[src/rtl/mem_access_stage_if.sv]
// ---------------------------------------------------------------------------
// mem_access_stage_if
// Data-memory request/ack bus between the MEM stage and a multi-cycle memory.
//   mem_req   : request, held high for the whole access
//   mem_we    : 1 = store, 0 = load
//   mem_addr  : access address (64)
//   mem_wdata : store data (64)
//   mem_rdata : load data, valid while mem_ack is high (64)
//   mem_ack   : one-cycle completion pulse
// master = pipeline stage, slave = memory.
// ---------------------------------------------------------------------------
interface mem_access_stage_if;
    logic        mem_req;
    logic        mem_we;
    logic [63:0] mem_addr;
    logic [63:0] mem_wdata;
    logic [63:0] mem_rdata;
    logic        mem_ack;

    modport master (
        output mem_req, mem_we, mem_addr, mem_wdata,
        input  mem_rdata, mem_ack
    );

    modport slave (
        input  mem_req, mem_we, mem_addr, mem_wdata,
        output mem_rdata, mem_ack
    );
endinterface

[src/rtl/mem_access_stage.sv]
// ---------------------------------------------------------------------------
// mem_access_stage
// MEM stage of the LEGv8 pipeline. Consumes the EX/MEM register, runs loads
// and stores against a multi-cycle data memory, resolves branches and drives
// the MEM/WB register.
//   clk, reset           : clock, synchronous active-high reset
//   *_In                 : EX/MEM control and data
//   mem                  : data-memory request/ack bus (master side)
//   stall                : freeze PC, IF/ID, ID/EX and EX/MEM
//   PCSrc, branch_target : branch resolution
//   *_Out                : MEM/WB register contents
//   mem_fault            : sticky misalignment / timeout flag
// ---------------------------------------------------------------------------
module mem_access_stage #(
    parameter int TIMEOUT_CYCLES = 16
) (
    input  logic        clk,
    input  logic        reset,
    input  logic        RegWrite_In,
    input  logic        MemtoReg_In,
    input  logic        Branch_In,
    input  logic        MemRead_In,
    input  logic        MemWrite_In,
    input  logic        Zero_In,
    input  logic [63:0] ADD_result_In,
    input  logic [63:0] ALU_result_In,
    input  logic [63:0] rd_data_2_In,
    input  logic [4:0]  RegisterRd_In,
    mem_access_stage_if.master mem,
    output logic        stall,
    output logic        PCSrc,
    output logic [63:0] branch_target,
    output logic        RegWrite_Out,
    output logic        MemtoReg_Out,
    output logic [63:0] ALU_result_Out,
    output logic [63:0] Read_data_Out,
    output logic [4:0]  RegisterRd_Out,
    output logic        mem_fault
);

    localparam logic [7:0] LP_LAST = 8'(TIMEOUT_CYCLES - 1);

    typedef enum logic {S_IDLE, S_ACCESS} state_t;

    // MEM/WB register contents; all-zero is a bubble
    typedef struct packed {
        logic        reg_write;
        logic        memto_reg;
        logic [4:0]  rd;
        logic [63:0] alu;
        logic [63:0] rdata;
    } wb_t;

    // writeback control captured when an access is issued
    typedef struct packed {
        logic        reg_write;
        logic        memto_reg;
        logic [4:0]  rd;
        logic [63:0] alu;
    } lat_t;

    state_t      r_state;
    logic [7:0]  r_count;
    logic        r_mem_req;
    logic        r_mem_we;
    logic [63:0] r_mem_addr;
    logic [63:0] r_mem_wdata;
    logic        r_fault;
    wb_t         r_wb;
    lat_t        r_lat;

    logic        w_memop;
    logic        w_misaligned;
    logic        w_stall;

    always_comb begin
        w_memop      = MemRead_In | MemWrite_In;
        w_misaligned = w_memop & (ALU_result_In[2:0] != 3'd0);
        w_stall      = 1'b0;
        case (r_state)
            S_IDLE:   w_stall = w_memop & ~w_misaligned;
            // low in the ack cycle (and the final timeout cycle) so upstream
            // advances on the same edge that loads MEM/WB
            S_ACCESS: w_stall = ~mem.mem_ack & (r_count != LP_LAST);
            default:  w_stall = 1'b0;
        endcase
    end

    assign stall         = w_stall;
    assign PCSrc         = Branch_In & Zero_In & ~w_stall;
    assign branch_target = ADD_result_In;

    assign mem.mem_req   = r_mem_req;
    assign mem.mem_we    = r_mem_we;
    assign mem.mem_addr  = r_mem_addr;
    assign mem.mem_wdata = r_mem_wdata;

    assign RegWrite_Out   = r_wb.reg_write;
    assign MemtoReg_Out   = r_wb.memto_reg;
    assign RegisterRd_Out = r_wb.rd;
    assign ALU_result_Out = r_wb.alu;
    assign Read_data_Out  = r_wb.rdata;
    assign mem_fault      = r_fault;

    always_ff @(posedge clk) begin
        if (reset) begin
            r_state     <= S_IDLE;
            r_count     <= '0;
            r_mem_req   <= 1'b0;
            r_mem_we    <= 1'b0;
            r_mem_addr  <= '0;
            r_mem_wdata <= '0;
            r_fault     <= 1'b0;
            r_wb        <= '0;
            r_lat       <= '0;
        end else begin
            case (r_state)
                S_IDLE: begin
                    if (!w_memop) begin
                        r_wb <= '{reg_write: RegWrite_In, memto_reg: MemtoReg_In,
                                  rd: RegisterRd_In, alu: ALU_result_In, rdata: 64'd0};
                    end else if (w_misaligned) begin
                        // never reaches memory; instruction becomes a bubble
                        r_wb    <= '0;
                        r_fault <= 1'b1;
                    end else begin
                        r_lat <= '{reg_write: RegWrite_In, memto_reg: MemtoReg_In,
                                   rd: RegisterRd_In, alu: ALU_result_In};
                        r_mem_req   <= 1'b1;
                        r_mem_we    <= MemWrite_In;   // store wins if both set
                        r_mem_addr  <= ALU_result_In;
                        r_mem_wdata <= rd_data_2_In;
                        r_wb        <= '0;
                        r_count     <= '0;
                        r_state     <= S_ACCESS;
                    end
                end
                S_ACCESS: begin
                    // ack is checked first so it wins over a coincident timeout
                    if (mem.mem_ack) begin
                        r_mem_req <= 1'b0;
                        r_wb <= '{reg_write: r_lat.reg_write, memto_reg: r_lat.memto_reg,
                                  rd: r_lat.rd, alu: r_lat.alu,
                                  rdata: r_mem_we ? 64'd0 : mem.mem_rdata};
                        r_state   <= S_IDLE;
                    end else if (r_count == LP_LAST) begin
                        r_mem_req <= 1'b0;
                        r_fault   <= 1'b1;
                        r_wb      <= '0;
                        r_state   <= S_IDLE;
                    end else begin
                        r_count <= r_count + 8'd1;
                        r_wb    <= '0;
                    end
                end
                default: r_state <= S_IDLE;
            endcase
        end
    end

endmodule

[src/flat_wrapper.sv]
// flat-port wrapper written by rule: the top's interface ports become plain ports
module mem_access_stage_flat 
#(
    parameter int TIMEOUT_CYCLES = 16
)
  (clk, reset, RegWrite_In, MemtoReg_In, Branch_In, MemRead_In, MemWrite_In, Zero_In, ADD_result_In, ALU_result_In, rd_data_2_In, RegisterRd_In, stall, PCSrc, branch_target, RegWrite_Out, MemtoReg_Out, ALU_result_Out, Read_data_Out, RegisterRd_Out, mem_fault, mem_mem_req, mem_mem_we, mem_mem_addr, mem_mem_wdata, mem_mem_rdata, mem_mem_ack);
  mem_access_stage_if mem_i ();
  input  logic clk;
  input  logic reset;
  input  logic RegWrite_In;
  input  logic MemtoReg_In;
  input  logic Branch_In;
  input  logic MemRead_In;
  input  logic MemWrite_In;
  input  logic Zero_In;
  input  logic [63:0] ADD_result_In;
  input  logic [63:0] ALU_result_In;
  input  logic [63:0] rd_data_2_In;
  input  logic [4:0] RegisterRd_In;
  output logic stall;
  output logic PCSrc;
  output logic [63:0] branch_target;
  output logic RegWrite_Out;
  output logic MemtoReg_Out;
  output logic [63:0] ALU_result_Out;
  output logic [63:0] Read_data_Out;
  output logic [4:0] RegisterRd_Out;
  output logic mem_fault;
  output wire logic [$bits(mem_i.mem_req)-1:0] mem_mem_req;
  output wire logic [$bits(mem_i.mem_we)-1:0] mem_mem_we;
  output wire logic [$bits(mem_i.mem_addr)-1:0] mem_mem_addr;
  output wire logic [$bits(mem_i.mem_wdata)-1:0] mem_mem_wdata;
  input wire logic [$bits(mem_i.mem_rdata)-1:0] mem_mem_rdata;
  input wire logic [$bits(mem_i.mem_ack)-1:0] mem_mem_ack;
  assign mem_mem_req = mem_i.mem_req;
  assign mem_mem_we = mem_i.mem_we;
  assign mem_mem_addr = mem_i.mem_addr;
  assign mem_mem_wdata = mem_i.mem_wdata;
  assign mem_i.mem_rdata = mem_mem_rdata;
  assign mem_i.mem_ack = mem_mem_ack;
  mem_access_stage #(.TIMEOUT_CYCLES(TIMEOUT_CYCLES)) u_core (.clk(clk), .reset(reset), .RegWrite_In(RegWrite_In), .MemtoReg_In(MemtoReg_In), .Branch_In(Branch_In), .MemRead_In(MemRead_In), .MemWrite_In(MemWrite_In), .Zero_In(Zero_In), .ADD_result_In(ADD_result_In), .ALU_result_In(ALU_result_In), .rd_data_2_In(rd_data_2_In), .RegisterRd_In(RegisterRd_In), .mem(mem_i), .stall(stall), .PCSrc(PCSrc), .branch_target(branch_target), .RegWrite_Out(RegWrite_Out), .MemtoReg_Out(MemtoReg_Out), .ALU_result_Out(ALU_result_Out), .Read_data_Out(Read_data_Out), .RegisterRd_Out(RegisterRd_Out), .mem_fault(mem_fault));
endmodule
[config.mk]
export PLATFORM = ihp-sg13g2
export DESIGN_NAME = mem_access_stage_flat
export DESIGN_NICKNAME = d
export VERILOG_FILES = /design/src/rtl/mem_access_stage_if.sv /design/src/rtl/mem_access_stage.sv /design/src/flat_wrapper.sv
export SDC_FILE = /design/constraint.sdc
export NUM_CORES = 1
export LEC_CHECK = 0
export BUFFER_PORTS_ARGS = -buffer_cell sg13g2_buf_1
export CORE_MARGIN = 24
export CORE_UTILIZATION = 41
export CTS_BUF_LIST = sg13g2_buf_16
export CTS_CLUSTER_DIAMETER = 40
export DETAILED_ROUTE_END_ITERATION = 8
export GPL_TIMING_DRIVEN = 0
export PLACE_DENSITY = 0.81
export REMOVE_ABC_BUFFERS = 1
export SYNTH_ARGS = -nofsm -noshare
export SYNTH_HDL_FRONTEND = slang
export SYNTH_SLANG_ARGS = --single-unit
export TNS_END_PERCENT = 10
[constraint.sdc]
create_clock -name clk -period 1.92 [get_ports clk]
set_clock_uncertainty 0.1 [all_clocks]
set_input_delay 0.096 -clock clk [delete_from_list [all_inputs] [get_ports clk]]
set_output_delay 0.096 -clock clk [all_outputs]
set_load 0.02 [all_outputs]
==> results.json, run 1 <==
{
  "n_antenna_cell": 0,
  "switchingPower_mw": 2.98,
  "die-width_um": 280,
  "maxSlewHeadroom": 0.861,
  "dp.cells": 1836,
  "clock_path_buffers": 3,
  "clockPowerShare": 0.460,
  "crit_type": "input port to output pin",
  "htree_levels": 3,
  "yosys.cell_types.count": 34,
  "start_util": 0.420,
  "antenna_found_initial": 0,
  "multi_input_area_sq_um": 5860,
  "die-area_sq_um": 78600,
  "cp_top_family": "buffers and inverters",
  "max_stage_delay_ns": 0.37,
  "ctsRootBufferMaster": "buf_16",
  "seq_area_sq_um": 13800,
  "combPwrFrac": 0.055,
  "cts_tree": "done",
  "worst_slew_pin_slew_ns": 0.348,
  "min_period_ns": 1.82,
  "drv_cap": 0,
  "required_ns": 1.72,
  "final_nets": 2372,
  "dp_hpwl_um": 52300,
  "drt_iter0_drc": 1158,
  "stdcell_count": 2143,
  "grt_pass1_vias": 12018,
  "timing.critical_path.buf_inv": 5,
  "final_max_slew_viol_count": 0,
  "ys_warn_count": 1,
  "crit_fanout": 8,
  "cts_buffers": 62,
  "postRouteAntennaNets": 0,
  "wl_per_cell_um": 37.4,
  "via_count": 12263,
  "clkTransAtPathRegs_ns": 0.02,
  "drv_fanout": 0,
  "crit_path_cell_trace": "dlygate4sd3_1, buf_1, or2_1, and2_2, buf_4, buf_4, a21oi_2, and3_1, buf_1",
  "clkSinkCount": 282,
  "p_sw_frac": 0.177,
  "syn_area_per_cell_sq_um": 18.8,
  "p_leak_nw": 1530,
  "drt_wl_total_um": 80100,
  "p_per_area_nw_per_um2": 508,
  "netlist.area_leader.share": 0.624,
  "syn-cell-area_sq_um": 22100,
  "vdd_drop_max_v": 0.00739,
  "area_growth_pct": 49.9,
  "status": "completed",
  "grtUsageTotal": 0.128,
  "end_kind": "output pin",
  "synth_top_cell_by_area": "dfrbpq_1",
  "setup_viol": 0,
  "fillers": 2349,
  "coreArea_sq_um": 52700,
  "hp-class": "input port to register",
  "n_tap_cell": 0,
  "dr.pass1.iters": 5,
  "via_per_inst": 5.72,
  "rows": 60,
  "grt_pass1_wl_um": 109000,
  "synth-main-ff-cell": "dfrbpq_1",
  "ys_ff_latch": 282,
  "routabilityCongestion": 0.612,
  "grt_overflow": 0,
  "max_freq_mhz": 550,
  "ioPinCount": 602,
  "critical_path_arrival_ns": 1.62,
  "worstSkewPairLatency_ns": 0.27,
  "yosysSeqAreaShare": 0.624,
  "synth_area_leaders": "dfrbpq_1, nand2_1, buf_1",
  "drcViolationCount": 0,
  "syn_inst": 1175,
  "p_int_mw": 13.9,
  "port_buffers": 473,
  "rsz0062_at_grt": "true",
  "pwr-share-seq": 0.485,
  "startpoint_type": "input port",
  "hold_violations": 0,
  "drive_above_1_share": 0.118,
  "power_mw": 16.8,
  "cp_slowest_cell": "dlygate4sd3_1",
  "period_share": 0.948,
  "grt_max_degree": 9,
  "die_y_um": 280
}
-- worst paths after layout --
| check | from | to | slack [ns] | depth (start not counted) |
|---|---|---|---|---|
| setup / recovery | MemWrite_In | PCSrc | 0.10 | 9 |
| hold / removal | reset | u_core.mem.mem_wdata[38]$_SDFFE_PP0P_ | 0.08 | 3 |
| setup reg to reg | u_core.r_state$_SDFF_PP0_ | u_core.mem.mem_wdata[7]$_SDFFE_PP0P_ | 0.11 | 9 |
| hold reg to reg | u_core.r_lat[1]$_SDFFE_PP0P_ | u_core.r_lat[1]$_SDFFE_PP0P_ | 0.19 | 1 |
-- synth_stat cells (5+ instances only) --
cell type,n
dfrbpq_1,282
nand2_1,213
buf_1,155
a21oi_1,73
a22oi_1,73
inv_1,73
and2_1,70
a21oi_2,61
nand2_2,60
buf_2,16
buf_4,16
buf_8,10
nor2_1,9
o21ai_1,9
buf_16,7
nand4_1,5
nor2b_1,5
nor3_1,5
-- registers in the layout, indices dropped and copies added (netlist names) --
signal / cells
u_core.r_state: 1
u_core.Read_data_Out: 64
u_core.ALU_result_Out: 64
u_core.MemtoReg_Out: 1
u_core.RegisterRd_Out: 5
u_core.mem.mem_req: 1
u_core.RegWrite_Out: 1
u_core.mem.mem_wdata: 64
u_core.r_count: 8
u_core.r_lat: 71
u_core.mem_fault: 1
u_core.mem.mem_we: 1
-- cells by family after synthesis --
logic type             count (synthesis)  share of synthesized area
AO/OA/AOI/OAI                        222                      0.113
buffers and inverters                278                      0.111
flip-flops                           282                      0.624
multiplexers                           1                   0.000820
other                                  1                   0.000328
AND/OR/NAND/NOR                      391                      0.150
-- metal layers --
layer,routed length (um),global-route usage,up-vias
Metal2,39400,0.323,5921
Metal1,-,-,5518
Metal4,6240,0.0122,50
Metal3,32300,0.180,774
Metal5,2230,0.0131,-
-- layout by cell type (no fill, tap or decap), types with 3 or more instances in the layout --
| master | netlist | layout |
|---|---|---|
| inv_2 | 1 | 14 |
| o21ai_1 | 9 | 9 |
| dlygate4sd3_1 | 0 | 202 |
| nand3b_1 | 3 | 3 |
| dfrbpq_1 | 282 | 282 |
| a22oi_1 | 73 | 73 |
| buf_16 | 7 | 69 |
| nand2_1 | 213 | 212 |
| inv_1 | 73 | 82 |
| buf_4 | 16 | 4 |
| and2_1 | 70 | 68 |
| tiehi | 1 | 282 |
| nand4_1 | 5 | 5 |
| inv_4 | 0 | 14 |
| a21oi_1 | 73 | 73 |
| buf_1 | 155 | 556 |
| nor2_1 | 9 | 9 |
| nor3_1 | 5 | 4 |
| and3_1 | 3 | 3 |
| or2_1 | 4 | 4 |
| a21oi_2 | 61 | 61 |
| buf_2 | 16 | 24 |
| nand3_1 | 4 | 4 |
| nand2_2 | 60 | 61 |
| a21o_1 | 4 | 4 |
| nor2b_1 | 5 | 5 |
-- final cells by class --
type / instances / share of cell area
inverter: 74 / 0.0122
multi-input combinational: 614 / 0.177
clock buffer: 69 / 0.0944
timing repair buffer: 786 / 0.229
clock inverter: 36 / 0.00892
tie: 282 / 0.0617
sequential: 282 / 0.417
-- power by group through the flow --
| stage | sequential (mW) | combinational (mW) | clock, mW |
|---|---|---|---|
| final | 8.17 | 0.929 | 7.75 |
| after global routing | 8.17 | 0.993 | 7.99 |
| after CTS | 8.16 | 0.863 | 7.65 |
| after detailed placement | 8.22 | 0.590 | 0 |
| after global placement | 8.22 | 0.611 | 0 |
| after floorplan | 8.29 | 0.214 | 0 |
-- metrics by stage --
step	hold WS, ns	setup WS, ns	instance area (sq um)	util	TNS (ns)
CTS	0.0275	0.00760	33100	0.629	0
global route	0.0537	-0.0216	33200	0.629	-0.0216
detailed placement	0.0922	-0.923	26400	0.500	-90.47
finish	0.0795	0.100	33200	0.629	0
floorplan	0.0459	-1.01	22100	-	-237.72
global placement	0.0922	-6.08	25500	0.485	-1057.51
-- worst min-delay path: stages --
cell and delay, ns:
buf_2 0.11, buf_2 0.16, a21oi_2 0.04
-- timing repair --
item / in CTS / in global routing
endpoints found under the hold margin: 268 / 0
hold buffers: 202 / 0
setup buffers: 3 / 0
endpoints found under the setup margin: 206 / 93
pin swaps: 2 / 0
resized for setup: 16 / 20
No activity file was read; power rests on OpenSTA's default activity.
==> run 2, diff against run 1 <==
--- a/config.mk
+++ b/config.mk
@@ -5,7 +5,7 @@
 export SDC_FILE = /design/constraint.sdc
 export NUM_CORES = 1
 export LEC_CHECK = 0
-export BUFFER_PORTS_ARGS = -buffer_cell sg13g2_buf_1
+export BUFFER_PORTS_ARGS = -buffer_cell sg13g2_buf_2
 export CORE_MARGIN = 24
 export CORE_UTILIZATION = 41
 export CTS_BUF_LIST = sg13g2_buf_16
==> run 2 against run 1 <==
Net effect:
- utilization is 2.9 points higher
- final cell count is 0.61% higher
- global-route usage is 0.26 points higher
- routed wire length is 1.4% higher
- critical endpoint is now u_core.Read_data_Out[45]$_SDFF_PP0_
- critical path depth is 1 higher
- first-iteration DRC count is 8.2% lower
- largest cell class unchanged
- highest routed layer unchanged
- the flow now finishes with violations (fanout limit)
==> results.json, run 2 (synthesis gave the netlist of run 1 again) <==
{
  "wl_per_cell_um": 37.7,
  "drv_cap": 0,
  "clock_path_buffers": 3,
  "wl_metal3_um": 32600,
  "top_register": "u_core.r_lat",
  "cts_tree": "done",
  "drive_above_1_share": 0.343,
  "ioPinCount": 602,
  "drv_fanout": 1,
  "timing.hold.ws_ns": 0.0153,
  "via_per_inst": 5.67,
  "startpoint_type": "register",
  "worst_slew_pin_slew_ns": 0.300,
  "via_count": 12228,
  "grt_overflow": 0,
  "postRouteAntennaNets": 0,
  "die_y_um": 280,
  "min_period_ns": 1.84,
  "final_cell_mix": "buf_2, dfrbpq_1, tiehi",
  "period_share": 0.959,
  "die-area_sq_um": 78600,
  "maxSlewHeadroom": 0.880,
  "dp_hpwl_um": 52500,
  "port_buffers": 473,
  "hp-class": "input port to register",
  "ctsRootBufferMaster": "buf_16",
  "antenna_found_initial": 0,
  "cts_buffers": 75,
  "n_antenna_cell": 0,
  "grtUsageTotal": 0.131,
  "clkSinkCount": 282,
  "final_nets": 2383,
  "fillers": 2154,
  "drt-metal2-wl_um": 40400,
  "area_growth_pct": 56.7,
  "max_freq_mhz": 543,
  "place_ws_ns": -0.973,
  "final_common_cell": "buf_2",
  "htree_levels": 4,
  "setup_viol": 0,
  "setup_ws_ns": 0.0793,
  "n_tap_cell": 0,
  "final_max_slew_viol_count": 0,
  "wl_metal4_um": 6020,
  "drcViolationCount": 0,
  "violations": "fanout limit",
  "critical_path_arrival_ns": 1.92,
  "dr.pass1.iters": 5,
  "rsz0062_at_grt": "true",
  "start_util": 0.420,
  "end_kind": "register",
  "vdd_drop_max_v": 0.0102,
  "p_leak_nw": 1500,
  "drt_iter0_drc": 1063,
  "grt_max_degree": 17,
  "rows": 60,
  "status": "finished with violations",
  "hold_violations": 0,
  "drt_wl_total_um": 81200,
  "coreArea_sq_um": 52700,
  "p_per_area_nw_per_um2": 527,
  "crit_fanout": 8,
  "die-width_um": 280,
  "largest_reg_flops": 71,
  "grt_pass1_wl_um": 111000,
  "required_ns": 2.00,
  "clkTransAtPathRegs_ns": 0.03,
  "routabilityCongestion": 0.610,
  "crit_type": "register to register",
  "grt_pass1_vias": 12285,
  "worstSkewPairLatency_ns": 0.31
}
[run 2: worst paths after layout]
kind | from | endpoint | slack (ns) | cells past startpoint
hold reg to reg | u_core.mem.mem_wdata[10]$_SDFFE_PP0P_ | u_core.mem.mem_wdata[10]$_SDFFE_PP0P_ | 0.20 | 2
setup / recovery | u_core.r_state$_SDFF_PP0_ | u_core.Read_data_Out[45]$_SDFF_PP0_ | 0.08 | 10
hold / removal | reset | u_core.r_lat[48]$_SDFFE_PP0P_ | 0.02 | 3
setup reg to reg | u_core.r_state$_SDFF_PP0_ | u_core.Read_data_Out[45]$_SDFF_PP0_ | 0.08 | 10
[run 2: report_power, final]
group	switching (mW)	internal, mW
clock	2.69	6.40
combinational	0.528	0.472
sequential	0.0467	8.13
[run 2: layer usage]
| metal | GRT usage | share of wire |
|---|---|---|
| Metal5 | 0.0131 | 0.027 |
| Metal3 | 0.184 | 0.40 |
| Metal2 | 0.328 | 0.50 |
| Metal4 | 0.0143 | 0.074 |
[run 2: area by class of cell]
type | count | area, sq um | area share
multi-input cells | 614 | 5870 | 0.169
clock buffers | 83 | 3760 | 0.109
flip-flops and latches | 282 | 13800 | 0.398
tie cells | 282 | 2050 | 0.0590
clock inverters | 37 | 332 | 0.00957
repair buffers | 784 | 8450 | 0.244
inverters | 74 | 405 | 0.0117
[run 2: critical path: stages (launching register included)]
cell	delay (ns)
dfrbpq_1	0.18
buf_2	0.14
and2_1	0.14
and2_2	0.12
buf_4	0.12
nor2b_2	0.16
buf_2	0.14
buf_1	0.15
buf_4	0.16
buf_2	0.14
and2_1	0.15
[run 2: repair_timing]
action                                 CTS  global route
resized for setup                       16            19
endpoints found under the hold margin  270             0
setup endpoints to repair              171           120
pin swaps                                2             1
gates cloned                             0             0
setup buffers                            2             0
hold buffers                           202             0
[run 2: stage by stage]
stage	TNS, ns	power [mW]	area (sq um)	cells	util
detailed placement	-76.22	8.88	27200	1833	0.516
floorplan	-237.72	8.50	22100	1252	-
CTS	0	18.1	34600	2156	0.657
global placement	-851.42	8.88	26400	1725	0.501
finish	0	18.3	34700	2156	0.658
global route	-0.00917	18.6	34700	2156	0.658
==> run 3, diff against run 2 <==
--- a/config.mk
+++ b/config.mk
@@ -8,7 +8,7 @@
 export BUFFER_PORTS_ARGS = -buffer_cell sg13g2_buf_2
 export CORE_MARGIN = 24
 export CORE_UTILIZATION = 41
-export CTS_BUF_LIST = sg13g2_buf_16
+export CTS_BUF_LIST = sg13g2_buf_4
 export CTS_CLUSTER_DIAMETER = 40
 export DETAILED_ROUTE_END_ITERATION = 8
 export GPL_TIMING_DRIVEN = 0
==> run 3 against run 2 <==
Net effect:
- the flow still finishes with violations (fanout limit)
- register-to-register slack better by 0.04 ns
- highest routed layer unchanged
- die area is the same
- design area fell by 6.9%
- largest power group is now sequential cells
- non-clock buffer count up 12
- critical endpoint is now u_core.Read_data_Out[34]$_SDFF_PP0_
- largest cell class unchanged
- critical path depth increased by 4
- maximum frequency is 1.3% higher
==> results.json, run 3 (synthesis gave the netlist of run 1 again) <==
{
  "fillers": 2407,
  "r2r_start": "u_core.r_state$_SDFF_PP0_",
  "routabilityCongestion": 0.610,
  "grt_max_degree": 17,
  "via_per_inst": 5.49,
  "drive_above_1_share": 0.337,
  "startpoint_type": "input port",
  "p_sw_frac": 0.190,
  "grtUsageTotal": 0.126,
  "p_leak_nw": 1560,
  "dr.pass1.iters": 5,
  "status": "finished with violations",
  "place_ws_ns": -0.973,
  "switchingPower_mw": 2.40,
  "final_nets": 2395,
  "vdd_drop_max_v": 0.00418,
  "cts_tree": "done",
  "drt_wl_total_um": 77800,
  "min_period_ns": 1.82,
  "rows": 60,
  "cp_slowest_cell": "buf_1",
  "drt-metal2-wl_um": 39100,
  "critical_path_arrival_ns": 2.01,
  "worst_slew_pin_slew_ns": 0.310,
  "reg2reg_to": "u_core.mem.mem_wdata[21]$_SDFFE_PP0P_",
  "clkTransAtPathRegs_ns": 0.05,
  "drv_fanout": 1,
  "finish.utilization": 0.613,
  "required_ns": 2.12,
  "coreArea_sq_um": 52700,
  "final_max_slew_viol_count": 0,
  "rsz0062_at_grt": "true",
  "grt_pass1_wl_um": 108000,
  "setup_ws_ns": 0.104,
  "area_growth_pct": 45.8,
  "antenna_found_initial": 0,
  "postRouteAntennaNets": 0,
  "cp_common_cell": "buf_2",
  "p_int_mw": 10.3,
  "clkSinkCount": 282,
  "crit_end": "u_core.Read_data_Out[34]$_SDFF_PP0_",
  "wl_metal3_um": 31800,
  "maxSlewHeadroom": 0.876,
  "wl_per_cell_um": 35.9,
  "grt_overflow": 0,
  "drcViolationCount": 0,
  "die-area_sq_um": 78600,
  "max_stage_delay_ns": 0.17,
  "clockPowerShare": 0.280,
  "combPwrFrac": 0.079,
  "worstSetupStartpoint": "reset",
  "drt_iter0_drc": 960,
  "die-width_um": 280,
  "port_buffers": 473,
  "crit_path_cell_trace": "buf_2, buf_2, buf_1, buf_1, inv_2, buf_2, and2_2, buf_4, nor2b_2, buf_1, buf_1, buf_2, buf_2, and2_1",
  "p_per_area_nw_per_um2": 392,
  "stdcell_count": 2168,
  "n_tap_cell": 0,
  "hold_violations": 0,
  "start_util": 0.420,
  "setup_tns_ns": 0,
  "die_y_um": 280,
  "hp-class": "input port to register",
  "max_freq_mhz": 551,
  "via_count": 11893,
  "violations": "fanout limit",
  "clock_path_buffers": 3,
  "ff2ff_path_depth": 9,
  "dp.cells": 1833,
  "n_antenna_cell": 0,
  "wl_metal4_um": 4730,
  "period_share": 0.946,
  "power_mw": 12.7,
  "pwr-share-seq": 0.641,
  "cts_buffers": 75,
  "largest_reg_flops": 71,
  "end_kind": "register",
  "htree_levels": 4,
  "crit_fanout": 8,
  "setup_viol": 0,
  "drv_cap": 0,
  "grt_pass1_vias": 12040,
  "final_cell_mix": "buf_2, dfrbpq_1, tiehi",
  "regToRegSetupSlack_ns": 0.12,
  "ctsRootBufferMaster": "buf_4",
  "dp_hpwl_um": 52500,
  "crit_type": "input port to register",
  "ioPinCount": 602,
  "worstSkewPairLatency_ns": 0.41,
  "top_register": "u_core.r_lat",
  "final_common_cell": "buf_2"
}
[run 3: cell types whose count changed in the layout (fill, tap and decap cells not counted), moves of 8 or more]
cell / change
buf_2: -8
buf_4: +78
dlygate4sd3_1: +9
buf_1: +13
buf_16: -83
[run 3: per-stage QoR]
step | hold slack [ns] | instance area [sq um]
6_report | 0.0875 | 32300
5_1_grt | 0.0504 | 32300
4_1_cts | 0.0649 | 32200
3_5_place_dp | 0.0922 | 27200
3_3_place_gp | 0.0922 | 26400
2_1_floorplan | 0.0459 | 22100
[run 3: final cells by class]
| cell class | count | area, sq um | area share |
|---|---|---|---|
| Clock inverter | 39 | 361 | 0.0112 |
| Multi-Input combinational cell | 614 | 5870 | 0.182 |
| Sequential cell | 282 | 13800 | 0.428 |
| Timing Repair Buffer | 796 | 8600 | 0.267 |
| Clock buffer | 81 | 1180 | 0.0364 |
| Inverter | 74 | 405 | 0.0125 |
| Tie cell | 282 | 2050 | 0.0634 |
[run 3: power by group through the flow]
stage / Clock, mW / Combinational [mW] / Sequential [mW]
finish: 3.54 / 0.997 / 8.12
global route: 3.81 / 1.06 / 8.11
CTS: 3.43 / 0.935 / 8.12
detailed placement: 0 / 0.657 / 8.22
global placement: 0 / 0.661 / 8.22
floorplan: 0 / 0.214 / 8.29
[run 3: worst min path at each step]
stage,endpoint,from,depth (start not counted)
floorplan,u_core.mem.mem_wdata[24]$_SDFFE_PP0P_,reset,1
global placement,branch_target[48],ADD_result_In[48],0
global route,u_core.Read_data_Out[40]$_SDFF_PP0_,mem_mem_rdata[40],3
finish,u_core.mem.mem_wdata[24]$_SDFFE_PP0P_,reset,4
CTS,u_core.ALU_result_Out[1]$_SDFF_PP0_,reset,4
detailed placement,branch_target[48],ADD_result_In[48],0
[run 3: repair_timing]
item,in CTS,in global routing
gates resized for setup,16,8
setup endpoints to repair,169,61
pin swaps,1,3
hold endpoints to repair,279,0
cloned,0,0
setup buffers,1,5
hold buffers,211,0
[run 3: critical path, delay by kind of cell]
family	cells	cell delay (ns)
buffers and inverters	11	1.49
AND/OR/NAND/NOR	3	0.41
[run 3: layer usage]
metal	GRT usage	vias up	share of wire
Metal1	-	5562	-
Metal2	0.310	5685	0.50
Metal3	0.182	604	0.41
Metal4	0.0108	42	0.061
Metal5	0.0131	-	0.029
